$ cat src/rtl/serial_adder_if.sv
// Operand/result handshake bundle for serial_adder.
// With SERIAL_ADDER_SUB_EN defined, the bundle carries a subtract select.
interface serial_adder_if #(
  parameter int WIDTH = 8
) ();
  logic             start;
  logic [WIDTH-1:0] a;
  logic [WIDTH-1:0] b;
`ifdef SERIAL_ADDER_SUB_EN
  logic             sub;
`endif
  logic             busy;
  logic             done;
  logic [WIDTH-1:0] sum;
  logic             carry_out;

`ifdef SERIAL_ADDER_SUB_EN
  modport master (output start, a, b, sub, input  busy, done, sum, carry_out);
  modport slave  (input  start, a, b, sub, output busy, done, sum, carry_out);
`else
  modport master (output start, a, b, input  busy, done, sum, carry_out);
  modport slave  (input  start, a, b, output busy, done, sum, carry_out);
`endif
endinterface

$ cat src/rtl/serial_adder.sv
// Bit-serial WIDTH-bit adder, LSB first, one full-adder cell plus carry flop.
// Optional subtract mode (a-b) is enabled by defining SERIAL_ADDER_SUB_EN.
module serial_adder_ha (
  input  logic x_i,
  input  logic y_i,
  output logic s_o,
  output logic c_o
);
  assign s_o = x_i ^ y_i;
  assign c_o = x_i & y_i;
endmodule

module serial_adder_fa (
  input  logic a_i,
  input  logic b_i,
  input  logic c_i,
  output logic s_o,
  output logic c_o
);
  logic s1, c1, c2;

  serial_adder_ha u_ha0 (.x_i(a_i), .y_i(b_i), .s_o(s1),  .c_o(c1));
  serial_adder_ha u_ha1 (.x_i(s1),  .y_i(c_i), .s_o(s_o), .c_o(c2));

  assign c_o = c1 | c2;
endmodule

module serial_adder #(
  parameter int WIDTH = 8
) (
  input  logic           clk,
  input  logic           rst,
  serial_adder_if.slave  bus
);
  localparam int CNT_W = (WIDTH > 1) ? $clog2(WIDTH) : 1;

  typedef enum logic {S_IDLE, S_RUN} state_e;

  state_e           state_q, state_d;
  logic [WIDTH-1:0] a_sh_q, a_sh_d;
  logic [WIDTH-1:0] b_sh_q, b_sh_d;
  logic [WIDTH-1:0] res_sh_q, res_sh_d;
  logic [WIDTH-1:0] sum_q, sum_d;
  logic [CNT_W-1:0] cnt_q, cnt_d;
  logic             c_q, c_d;
  logic             cout_q, cout_d;
  logic             done_q, done_d;

  logic             fa_s, fa_c;
  logic [WIDTH-1:0] res_next;
  logic [WIDTH-1:0] b_cap;
  logic             c_init;

  serial_adder_fa u_fa (
    .a_i (a_sh_q[0]),
    .b_i (b_sh_q[0]),
    .c_i (c_q),
    .s_o (fa_s),
    .c_o (fa_c)
  );

  // New sum bit enters at the MSB; after WIDTH shifts bit 0 holds the LSB.
  assign res_next = WIDTH'({fa_s, res_sh_q} >> 1);

  // Subtract is a + ~b + 1: invert b once at capture and seed the carry.
`ifdef SERIAL_ADDER_SUB_EN
  assign b_cap  = bus.sub ? ~bus.b : bus.b;
  assign c_init = bus.sub;
`else
  assign b_cap  = bus.b;
  assign c_init = 1'b0;
`endif

  always_comb begin
    state_d  = state_q;
    a_sh_d   = a_sh_q;
    b_sh_d   = b_sh_q;
    res_sh_d = res_sh_q;
    sum_d    = sum_q;
    cnt_d    = cnt_q;
    c_d      = c_q;
    cout_d   = cout_q;
    done_d   = 1'b0;
    case (state_q)
      S_IDLE: begin
        if (bus.start) begin
          state_d  = S_RUN;
          a_sh_d   = bus.a;
          b_sh_d   = b_cap;
          res_sh_d = '0;
          c_d      = c_init;
          cnt_d    = '0;
        end
      end
      S_RUN: begin
        a_sh_d   = a_sh_q >> 1;
        b_sh_d   = b_sh_q >> 1;
        res_sh_d = res_next;
        c_d      = fa_c;
        cnt_d    = cnt_q + CNT_W'(1);
        if (cnt_q == CNT_W'(WIDTH - 1)) begin
          sum_d   = res_next;
          cout_d  = fa_c;
          done_d  = 1'b1;
          state_d = S_IDLE;
        end
      end
      default: state_d = S_IDLE;
    endcase
  end

  always_ff @(posedge clk) begin
    if (rst) begin
      state_q  <= S_IDLE;
      a_sh_q   <= '0;
      b_sh_q   <= '0;
      res_sh_q <= '0;
      sum_q    <= '0;
      cnt_q    <= '0;
      c_q      <= 1'b0;
      cout_q   <= 1'b0;
      done_q   <= 1'b0;
    end else begin
      state_q  <= state_d;
      a_sh_q   <= a_sh_d;
      b_sh_q   <= b_sh_d;
      res_sh_q <= res_sh_d;
      sum_q    <= sum_d;
      cnt_q    <= cnt_d;
      c_q      <= c_d;
      cout_q   <= cout_d;
      done_q   <= done_d;
    end
  end

  assign bus.busy      = (state_q == S_RUN);
  assign bus.done      = done_q;
  assign bus.sum       = sum_q;
  assign bus.carry_out = cout_q;
endmodule

$ cat src/flat_wrapper.sv
// flat-port wrapper written by rule: the top's interface ports become plain ports
module serial_adder_flat 
#(
  parameter int WIDTH = 8
)
  (clk, rst, bus_start, bus_a, bus_b, bus_busy, bus_done, bus_sum, bus_carry_out);
  serial_adder_if #(.WIDTH(WIDTH)) bus_i ();
  input  logic clk;
  input  logic rst;
  input wire logic [$bits(bus_i.start)-1:0] bus_start;
  input wire logic [$bits(bus_i.a)-1:0] bus_a;
  input wire logic [$bits(bus_i.b)-1:0] bus_b;
  output wire logic [$bits(bus_i.busy)-1:0] bus_busy;
  output wire logic [$bits(bus_i.done)-1:0] bus_done;
  output wire logic [$bits(bus_i.sum)-1:0] bus_sum;
  output wire logic [$bits(bus_i.carry_out)-1:0] bus_carry_out;
  assign bus_i.start = bus_start;
  assign bus_i.a = bus_a;
  assign bus_i.b = bus_b;
  assign bus_busy = bus_i.busy;
  assign bus_done = bus_i.done;
  assign bus_sum = bus_i.sum;
  assign bus_carry_out = bus_i.carry_out;
  serial_adder #(.WIDTH(WIDTH)) u_core (.clk(clk), .rst(rst), .bus(bus_i));
endmodule
$ cat config.mk
export PLATFORM = asap7
export DESIGN_NAME = serial_adder_flat
export DESIGN_NICKNAME = d
export VERILOG_FILES = /design/src/rtl/serial_adder_if.sv /design/src/rtl/serial_adder.sv /design/src/flat_wrapper.sv
export SDC_FILE = /design/constraint.sdc
export NUM_CORES = 1
export LEC_CHECK = 0
export ABC_AREA = 0
export BUFFER_PORTS_ARGS = -buffer_cell BUFx2_ASAP7_75t_R
export CORE_UTILIZATION = 25
export CORNER = WC
export CTS_CLUSTER_DIAMETER = 8
export DETAILED_ROUTE_END_ITERATION = 8
export GPL_TIMING_DRIVEN = 0
export HOLD_SLACK_MARGIN = 8.0
export MAX_ROUTING_LAYER = M5
export PLACE_DENSITY_LB_ADDON = 0.05
export SLEW_MARGIN = 10
export SYNTH_ARGS = -nofsm -noshare
export SYNTH_HDL_FRONTEND = slang
export SYNTH_HIERARCHICAL = 1
export SYNTH_MINIMUM_KEEP_SIZE = 0
export SYNTH_SLANG_ARGS = --single-unit
$ cat constraint.sdc
# times in ps, capacitances in fF
create_clock -name clk -period 620 [get_ports clk]
set_clock_uncertainty 10 [all_clocks]
set_input_delay 62 -clock clk [delete_from_list [all_inputs] [get_ports clk]]
set_output_delay 62 -clock clk [all_outputs]
set_load 10 [all_outputs]
==> impl_results.rst, run 1 <==
.. list-table::
   :header-rows: 1

   * - Metric
     - Value
   * - CP max stage delay
     - 118 ps
   * - Kind of capture point of the worst setup path
     - output pin
   * - Required time reported for the critical path endpoint
     - 548 ps
   * - Minimum period implied by the final worst setup slack
     - 456 ps
   * - Clock tree root buffer cell
     - BUFx2_ASAP7_75t_R
   * - Max-slew headroom
     - 68.8%
   * - Total grt overflow
     - 0
   * - Area of combinational cells with multiple inputs
     - 12.0 sq um
   * - Unrepaired setup endpoints after global routing
     - no
   * - Row cnt
     - 37
   * - Top-level port count
     - 30
   * - Layout Area Growth over Synthesis
     - 18.7%
   * - Number of nets in the layout
     - 229
   * - Number of clock sinks seen by CTS
     - 38
   * - Placed standard-cell area
     - 29.6 sq um
   * - Mapped Cells
     - 174
   * - Category of cells accounting for the largest share of critical-path delay
     - buffers and inverters
   * - Max Buffers Root-to-Sink
     - 2
   * - Tot GR Track Use
     - 5.47%
   * - Flop pwr share
     - 59.0%
   * - Proportion of layout cells with a drive suffix above 1
     - 38.8%
   * - Top-area cell type share of the netlist area
     - 43.5%
   * - Area of the core
     - 100 sq um
   * - Cell with the biggest individual delay on the critical path
     - DFFHQNx1_ASAP7_75t_R
   * - Utilization after layout
     - 30.1%
   * - Total power consumption of the routed design
     - 0.104 mW
   * - Via count of the first global-routing pass
     - 1638
   * - CTS tree
     - built
   * - Total of cells resized after clock tree synthesis
     - 0
   * - Fin Setup TNS
     - 0 ps
   * - Power density over cell area
     - 3430 mW/mm^2
   * - Number of storage elements in the synthesis netlist
     - 38
   * - Total vias in the final route
     - 1625
   * - Clock transition at path regs
     - 52 ps
   * - Area of all sequential standard cells
     - 11.1 sq um
   * - Number of placed cells counting well taps
     - 275
   * - Cell accounting for the most synthesized area
     - DFFHQNx1_ASAP7_75t_R
   * - Net switching fraction of the power
     - 26.6%
   * - Effective utilization at floorplan
     - 25.4%
   * - Status
     - complete, no violations
   * - Insertion delay to the later sink of the worst-skew pair
     - 78 ps
   * - Achievable frequency
     - 2190 MHz
   * - Die Height
     - 12.1 um
   * - Filler Cells Inserted
     - 470
   * - Final count of negative-setup-slack endpoints
     - 0
   * - H-Tree Depth
     - 2
   * - Drt via density
     - 5.74
   * - Switching Power
     - 0.0276 mW
   * - Count of warnings emitted by yosys
     - 36
   * - Count of antenna-violating nets left after detailed routing
     - 0
   * - Part of the power in the clock network
     - 25.3%
   * - Startpoint kind of the worst setup timing path
     - flop
   * - Sequential cell area fraction in the yosys report
     - 43.5%
   * - Sum of routed wire length over all layers
     - 478 um
   * - Antenna cells
     - 0
   * - Int Pwr
     - 0.0758 mW
   * - Pin count of the biggest net entering global routing
     - 11
   * - Syn Area/Cell
     - 0.146 sq um
   * - Input/output buffers
     - 27
   * - Die width
     - 12.1 um
   * - Unique masters post-synth
     - 26
   * - Starting DRC count in detailed routing
     - 52
   * - Non-filler cells in the finished layout
     - 283
   * - Number of clock buffers inserted by TritonCTS
     - 5
   * - Critical setup path kind
     - flop to output pin
   * - Area contributors post-synth
     - DFFHQNx1_ASAP7_75t_R, AOI211x1_ASAP7_75t_R, OA211x2_ASAP7_75t_R, NAND2x1_ASAP7_75t_R, AOI21x1_ASAP7_75t_R
   * - Average wire length per cell after detail routing
     - 1.69 um
   * - Final Slew Violations
     - 0
   * - Path category of the worst min-delay check
     - primary input to flop
   * - Final Hold Viols
     - 0
   * - Area enclosed by the die boundary
     - 146 sq um
   * - Net Count, Synth
     - 193
   * - Number of buffer and inverter instances along the worst setup path
     - 3
   * - Total half-perimeter wirelength after legalization and detailed placement
     - 353 um
   * - Hold Buf Count CTS
     - 1
   * - Fraction of power consumed by combinational cells
     - 15.8%
   * - Cell area after technology mapping
     - 25.5 sq um
   * - RePlAce Congestion
     - 0.504
   * - Cell type with the highest occurrence count on the critical path
     - BUFx2_ASAP7_75t_R
   * - Area of all placed cells without fillers
     - 30.2 sq um
   * - Worst-path fanout max
     - 10
   * - Static leakage
     - 334 nW
   * - Period Utilization, post-route
     - 73.6%
   * - Wire length of the first global-routing pass
     - 779 um
   * - Drt drc
     - 0
   * - Highest-count cells in the layout ignoring fill and taps
     - BUFx2_ASAP7_75t_R, DFFHQNx1_ASAP7_75t_R, NAND2x1_ASAP7_75t_R, INVx1_ASAP7_75t_R, OA211x2_ASAP7_75t_R
   * - Chain of cells forming the critical path
     - INVx1 -> BUFx2 -> BUFx2
   * - Number of max-capacitance violations reported
     - 0
   * - CP Data Arrival Time
     - 384 ps
   * - Number of setup buffers added after CTS
     - 0
   * - Actual slew at the worst max-slew pin
     - 100 ps
   * - Most common cell after layout, fill and taps aside
     - BUFx2_ASAP7_75t_R
   * - First-pass iteration count of the detailed router
     - 2
   * - Peak supply drop
     - 0.737 mV
==> synth_stat cells, drive strengths merged <==
cell	n
OA21	1
NOR2	2
DFFHQN	38
BUF	16
NOR3	1
OR4	1
INV	16
OR2	7
OAI22	7
AOI21	11
OA211	15
XOR2	3
OR3	12
NAND2	19
OR5	1
AND3	4
AOI211	14
AND2	2
AO21	4
==> flip-flops by register name, summed over array words and instances (netlist names) <==
signal	flops
u_core/bus.sum	8
u_core/res_sh_q	7
u_core/a_sh_q	8
u_core/bus.carry_out	1
u_core/bus.done	1
u_core/c_q	1
u_core/bus.busy	1
u_core/cnt_q	3
u_core/b_sh_q	8
==> layout make-up <==
| type | instances | share of cell area [%] |
|---|---|---|
| Inverter | 16 | 2.65 |
| Multi-Input combinational cell | 104 | 39.8 |
| Clock buffer | 6 | 1.59 |
| Tap cell | 74 | 7.14 |
| Timing Repair Buffer | 29 | 6.99 |
| Buffer | 16 | 5.11 |
| Sequential cell | 38 | 36.7 |
==> power by group through the flow <==
stage	Clock (mW)	Sequential, mW	Combinational (mW)
floorplan	0	0.0634	0.0131
global placement	0	0.0636	0.0162
CTS	0.0274	0.0612	0.0165
finish	0.0262	0.0612	0.0164
detailed placement	0	0.0637	0.0163
global route	0.0289	0.0614	0.0173
==> worst register-to-register path, stage by stage, from the launching register on <==
cell	delay [ps]
DFFHQNx1_ASAP7_75t_R	118
INVx1_ASAP7_75t_R	41
BUFx2_ASAP7_75t_R	66
OR3x1_ASAP7_75t_R	57
AOI21x1_ASAP7_75t_R	18
==> final timing paths <==
check / from / end / slack [ps] / cells after the start
worst max-delay path: u_core/bus.busy / bus_busy / 164 / 3
worst max register to register: u_core/bus.busy / u_core/c_q / 294 / 4
worst min register to register: u_core/bus.sum[2] / u_core/bus.sum[2] / 67 / 1
worst min-delay path: bus_b[7] / u_core/b_sh_q[7] / 20 / 3
==> per-stage QoR <==
stage	hold WS (ps)	setup WS [ps]
3_3_place_gp	67.1	256
6_report	19.8	164
4_1_cts	8.58	159
2_1_floorplan	64.4	313
3_5_place_dp	67.6	257
5_1_grt	12.7	139
==> kinds of logic (layout without fill, tap and decap cells) <==
kind of cell	after synthesis	in the layout	share of synthesized area, %
buffers and inverters	32	67	9.22
DFF	38	38	43.5
xor gates and xnor gates	3	3	2.00
AOI/OAI and AO/OA	52	52	27.4
and+or+nand+nor	49	49	17.9
==> layer usage <==
layer | GRT usage (%) | wire length, um | vias up | part of all wire, %
M2 | 9.69 | 219 | 877 | 46
M1 | - | - | 666 | -
M5 | 1.62 | 17 | 0 | 3.6
M3 | 7.90 | 221 | 59 | 46
M6 | - | 0 | 0 | 0
M7 | - | 0 | - | 0
M4 | 1.41 | 19 | 23 | 4.0
(Power assumes the default switching activity.)
==> run 2: changes to the inputs <==
Clock period 620 ps to 380 ps, I/O delays scaled along.
==> run 2 against run 1 <==
Hold slack got worse by 2.3 ps. Clock-buffer cell count did not move. Routed wire length rose by 1.5%. First-iteration DRC count fell by 12%. Setup slack got worse by 140 ps. Largest cell class unchanged. Largest power group unchanged.
==> impl_results.rst, run 2 (synthesized netlist as in run 1, its figures left out) <==
.. list-table::
   :header-rows: 1

   * - Metric
     - Value
   * - Status
     - complete, no violations
   * - Static leakage
     - 352 nW
   * - Input/output buffers
     - 27
   * - Max-slew headroom
     - 68.4%
   * - Placed standard-cell area
     - 29.6 sq um
   * - CTS tree
     - built
   * - Sum of routed wire length over all layers
     - 485 um
   * - Part of the power in the clock network
     - 24.9%
   * - Most common cell after layout, fill and taps aside
     - BUFx2_ASAP7_75t_R
   * - Cell with the biggest individual delay on the critical path
     - DFFHQNx1_ASAP7_75t_R
   * - Area of all placed cells without fillers
     - 31.5 sq um
   * - Switching Power
     - 0.0456 mW
   * - Internal reg-to-reg setup slack
     - 46 ps
   * - Period Utilization, post-route
     - 94.4%
   * - Clock tree root buffer cell
     - BUFx2_ASAP7_75t_R
   * - Minimum period implied by the final worst setup slack
     - 359 ps
   * - Total vias in the final route
     - 1698
   * - Drt drc
     - 0
   * - Highest-count cells in the layout ignoring fill and taps
     - BUFx2_ASAP7_75t_R, DFFHQNx1_ASAP7_75t_R, NAND2x1_ASAP7_75t_R, INVx1_ASAP7_75t_R, OA211x2_ASAP7_75t_R
   * - Tot GR Track Use
     - 5.59%
   * - Final count of negative-setup-slack endpoints
     - 0
   * - Power density over cell area
     - 5450 mW/mm^2
   * - Peak supply drop
     - 1.24 mV
   * - First-pass iteration count of the detailed router
     - 2
   * - Max Buffers Root-to-Sink
     - 2
   * - Kind of capture point of the worst setup path
     - output pin
   * - Number of clock sinks seen by CTS
     - 38
   * - Clock transition at path regs
     - 50 ps
   * - Int Pwr
     - 0.126 mW
   * - Total grt overflow
     - 0
   * - Required time reported for the critical path endpoint
     - 332 ps
   * - Antenna cells
     - 0
   * - Average wire length per cell after detail routing
     - 1.62 um
   * - Proportion of layout cells with a drive suffix above 1
     - 43.4%
   * - Worst-path fanout max
     - 10
   * - Startpoint kind of the worst setup timing path
     - flop
   * - Top-level port count
     - 30
   * - Number of clock buffers inserted by TritonCTS
     - 5
   * - Chain of cells forming the critical path
     - INVx1 -> BUFx3 -> BUFx4f
   * - Effective utilization at floorplan
     - 25.4%
   * - Net switching fraction of the power
     - 26.6%
   * - Final Slew Violations
     - 0
   * - Fraction of power consumed by combinational cells
     - 17.1%
   * - Starting DRC count in detailed routing
     - 46
   * - Die Height
     - 12.1 um
   * - Insertion delay to the later sink of the worst-skew pair
     - 77 ps
   * - Total half-perimeter wirelength after legalization and detailed placement
     - 353 um
   * - Actual slew at the worst max-slew pin
     - 101 ps
   * - Flop pwr share
     - 58.0%
   * - Category of cells accounting for the largest share of critical-path delay
     - buffers and inverters
   * - Total power consumption of the routed design
     - 0.172 mW
   * - Count of antenna-violating nets left after detailed routing
     - 0
   * - Wire length of the first global-routing pass
     - 803 um
   * - Number of nets in the layout
     - 246
   * - Die width
     - 12.1 um
   * - Path category of the worst min-delay check
     - primary input to flop
   * - Drt via density
     - 5.66
   * - Achievable frequency
     - 2790 MHz
   * - CP max stage delay
     - 92 ps
   * - Critical setup path kind
     - flop to output pin
   * - Final Hold Viols
     - 0
   * - Fin Setup TNS
     - 0 ps
   * - Number of buffer and inverter instances along the worst setup path
     - 3
   * - Unrepaired setup endpoints after global routing
     - no
   * - Via count of the first global-routing pass
     - 1704
   * - Layout Area Growth over Synthesis
     - 23.8%
   * - H-Tree Depth
     - 2
   * - RePlAce Congestion
     - 0.504
   * - Number of max-capacitance violations reported
     - 0
   * - Area of the core
     - 100 sq um
   * - CP Data Arrival Time
     - 311 ps
   * - Pin count of the biggest net entering global routing
     - 11
   * - Area enclosed by the die boundary
     - 146 sq um
   * - Row cnt
     - 37
## run 2: cell types whose count changed in the layout (fill, tap and decap cells not counted), sizes merged
cell and delta:
BUF +17
## run 2: through the flow
step / cells / worst slack (ps) / hold slack, ps / utilization (%)
floorplan: 174 / 72.7 / 49.4 / -
global placement: 275 / 39.6 / 54.2 / 29.5
detailed placement: 275 / 41.0 / 55.6 / 29.5
CTS: 300 / 13.8 / 14.5 / 31.4
global route: 300 / 2.70 / 14.2 / 31.4
finish: 300 / 21.3 / 17.5 / 31.4
## run 2: path summary, 6_finish.rpt
kind | start | endpoint | depth (start not counted)
worst max-delay path | u_core/bus.busy | bus_busy | 3
worst min-delay path | bus_start | u_core/b_sh_q[0] | 4
worst max register to register | u_core/bus.busy | u_core/b_sh_q[3] | 5
worst min register to register | u_core/bus.sum[2] | u_core/bus.sum[2] | 1
## run 2: worst register-to-register path: cells and delay by family, from the launching register on
kind	cells	stage delay, ps
buf+inv	3	129
flops	1	92
compound gates	2	87
## run 2: cell type report
type | instances | area (sq um)
Fill cell | 479 | 68.8
Multi-Input combinational cell | 104 | 12.0
Sequential cell | 38 | 11.1
Timing Repair Buffer | 46 | 3.40
Tap cell | 74 | 2.16
Buffer | 16 | 1.56
Inverter | 16 | 0.802
Clock buffer | 6 | 0.481
## run 2: timing repair
action,4_1_cts,5_1_grt
setup buffers,1,0
hold buffers,18,0
hold endpoints to repair,16,0
setup endpoints to repair,1,1
resized for setup,2,1
## run 2: layer usage
layer  vias up  track usage, %  part of all wire (%)  routed length [um]
M7           -               -                     0                   0
M6           0               -                     0                   0
M5           0            1.51                   3.3                  16
M4          25            1.49                   4.7                  23
M3          62            8.21                    47                 226
M2         911            9.81                    45                 219
M1         700               -                     -                   -
## run 2: power by group through the flow
stage / Sequential, mW / Clock (mW) / Combinational (mW)
2_1_floorplan: 0.103 / 0 / 0.0212
3_3_place_gp: 0.104 / 0 / 0.0263
3_5_place_dp: 0.104 / 0 / 0.0265
4_1_cts: 0.0995 / 0.0447 / 0.0297
5_1_grt: 0.0998 / 0.0472 / 0.0312
6_report: 0.0995 / 0.0427 / 0.0294
==> run 3: changes to the inputs <==
Settings changed: CTS_BUF_LIST from default to BUFx8_ASAP7_75t_R.
Clock period 380 ps to 390 ps, I/O delays scaled along.
==> run 3 against run 2 <==
Combinational power decreased by 9.9%. Sequential power decreased by 2%. Cell area decreased by 1.8%. First-iteration DRC count increased by 15%. Critical endpoint unchanged. Clock power increased by 62%. Total power increased by 13%. Critical path depth unchanged. Non-clock buffer count decreased by 15. Routed wire length decreased by 0.62%. Cell count decreased by 5.0%. Setup slack improved by 7.4 ps. Hold slack got worse by 1.5 ps.
==> impl_results.rst, run 3 (synthesized netlist as in run 1, its figures left out) <==
.. list-table::
   :header-rows: 1

   * - Metric
     - Value
   * - Most common cell after layout, fill and taps aside
     - BUFx2_ASAP7_75t_R
   * - First-pass iteration count of the detailed router
     - 2
   * - Clock transition at path regs
     - 22 ps
   * - Area of the core
     - 100 sq um
   * - Wire length of the first global-routing pass
     - 788 um
   * - Drt drc
     - 0
   * - Number of clock buffers inserted by TritonCTS
     - 5
   * - Chain of cells forming the critical path
     - INVx1 -> BUFx2 -> BUFx3
   * - Achievable frequency
     - 2770 MHz
   * - Area of combinational cells with multiple inputs
     - 12.0 sq um
   * - Max Buffers Root-to-Sink
     - 2
   * - Startpoint kind of the worst setup timing path
     - flop
   * - Effective utilization at floorplan
     - 25.4%
   * - M4 WL post-DR
     - 20 um
   * - Worst-path fanout max
     - 10
   * - Peak supply drop
     - 1.45 mV
   * - Starting DRC count in detailed routing
     - 53
   * - CTS tree
     - built
   * - Period Utilization, post-route
     - 92.6%
   * - Area enclosed by the die boundary
     - 146 sq um
   * - Critical setup path kind
     - flop to output pin
   * - Proportion of layout cells with a drive suffix above 1
     - 39.3%
   * - Average wire length per cell after detail routing
     - 1.69 um
   * - Final Slew Violations
     - 0
   * - Number of max-capacitance violations reported
     - 0
   * - Number of clock sinks seen by CTS
     - 38
   * - CP Data Arrival Time
     - 312 ps
   * - Kind of capture point of the worst setup path
     - output pin
   * - Power density over cell area
     - 6260 mW/mm^2
   * - Total vias in the final route
     - 1641
   * - Category of cells accounting for the largest share of critical-path delay
     - buffers and inverters
   * - Layout Area Growth over Synthesis
     - 21.5%
   * - Pin count of the biggest net entering global routing
     - 11
   * - Row cnt
     - 37
   * - Via count of the first global-routing pass
     - 1634
   * - Final count of negative-setup-slack endpoints
     - 0
   * - Fin Setup TNS
     - 0 ps
   * - Sum of routed wire length over all layers
     - 482 um
   * - Status
     - complete, no violations
   * - Filler Cells Inserted
     - 472
   * - Highest-count cells in the layout ignoring fill and taps
     - BUFx2_ASAP7_75t_R, DFFHQNx1_ASAP7_75t_R, NAND2x1_ASAP7_75t_R, INVx1_ASAP7_75t_R, OA211x2_ASAP7_75t_R
   * - Number of placed cells counting well taps
     - 275
   * - Area of all sequential standard cells
     - 11.1 sq um
   * - Number of nets in the layout
     - 231
   * - Clock tree root buffer cell
     - BUFx8_ASAP7_75t_R
   * - Total grt overflow
     - 0
   * - RePlAce Congestion
     - 0.504
   * - Non-filler cells in the finished layout
     - 285
   * - Drt via density
     - 5.76
   * - Cell with the biggest individual delay on the critical path
     - DFFHQNx1_ASAP7_75t_R
   * - Insertion delay to the later sink of the worst-skew pair
     - 67 ps
   * - Number of buffer and inverter instances along the worst setup path
     - 3
   * - Static leakage
     - 349 nW
   * - Count of antenna-violating nets left after detailed routing
     - 0
   * - Max-slew headroom
     - 68.4%
   * - M2 wire length
     - 221 um
   * - Minimum period implied by the final worst setup slack
     - 361 ps
   * - Die Height
     - 12.1 um
   * - Top-level port count
     - 30
   * - Unrepaired setup endpoints after global routing
     - no
   * - Actual slew at the worst max-slew pin
     - 101 ps
   * - H-Tree Depth
     - 2
   * - Tot GR Track Use
     - 5.55%
   * - Antenna cells
     - 0
   * - Final Hold Viols
     - 0
   * - CP max stage delay
     - 84 ps
   * - Path category of the worst min-delay check
     - primary input to flop
   * - Total half-perimeter wirelength after legalization and detailed placement
     - 353 um
   * - M3 wirelength from detailed routing
     - 221 um
   * - Required time reported for the critical path endpoint
     - 341 ps
   * - Die width
     - 12.1 um
   * - Input/output buffers
     - 27
==> run 3: final cells by class <==
class / count / share of cell area [%]
buffer: 16 / 4.99
tap: 74 / 6.97
clock buffer: 6 / 3.39
multi-input combinational: 104 / 38.9
timing repair buffer: 31 / 7.35
sequential: 38 / 35.8
inverter: 16 / 2.59
==> run 3: metrics by stage <==
step | hold WS [ps] | power (mW) | util (%) | setup WS (ps) | cell area (sq um)
after global routing | 14.6 | 0.200 | 30.8 | 12.8 | 31.0
after detailed placement | 56.6 | 0.127 | 29.5 | 50.0 | 29.6
after floorplan | 50.4 | 0.121 | - | 82.7 | 25.5
after CTS | 14.8 | 0.196 | 30.8 | 26.1 | 31.0
final | 16.1 | 0.194 | 30.8 | 28.7 | 31.0
after global placement | 55.2 | 0.127 | 29.5 | 48.6 | 29.6
==> run 3: worst reg2reg max path, stage by stage (launching register included) <==
cell	delay, ps
DFFHQNx1_ASAP7_75t_R	84
BUFx2_ASAP7_75t_R	49
OR4x1_ASAP7_75t_R	79
OA211x2_ASAP7_75t_R	74
BUFx6f_ASAP7_75t_R	27
==> run 3: power breakdown <==
group / switching (mW) / internal, mW
sequential: 0.00232 / 0.0955
clock: 0.0285 / 0.0408
combinational: 0.0140 / 0.0123
total: 0.0448 / 0.149
==> run 3: worst paths after layout <==
path / cells after the start / endpoint / from / slack [ps]
worst max-delay path: 3 / bus_busy / u_core/bus.busy / 29
worst min-delay path: 3 / u_core/b_sh_q[7] / bus_b[7] / 16
worst max register to register: 4 / u_core/bus.busy / u_core/bus.busy / 66
worst min register to register: 1 / u_core/bus.sum[2] / u_core/bus.sum[2] / 67
==> run 3: timing repair <==
action | in CTS | in global routing
setup buffers | 1 | 0
endpoints found under the setup margin | 1 | 0
hold buffers | 3 | 0
hold endpoints to repair | 5 | 0
gates resized for setup | 1 | 0
==> run 3: routing by layer <==
layer  share of wire [%]  global-route usage [%]  vias up
M7                     0                       -        -
M6                     0                       -        0
M5                   3.7                    1.70        0
M4                   4.1                    1.41       22
M3                    46                    7.92       57
M2                    46                    9.91      892
M1                     -                       -      670
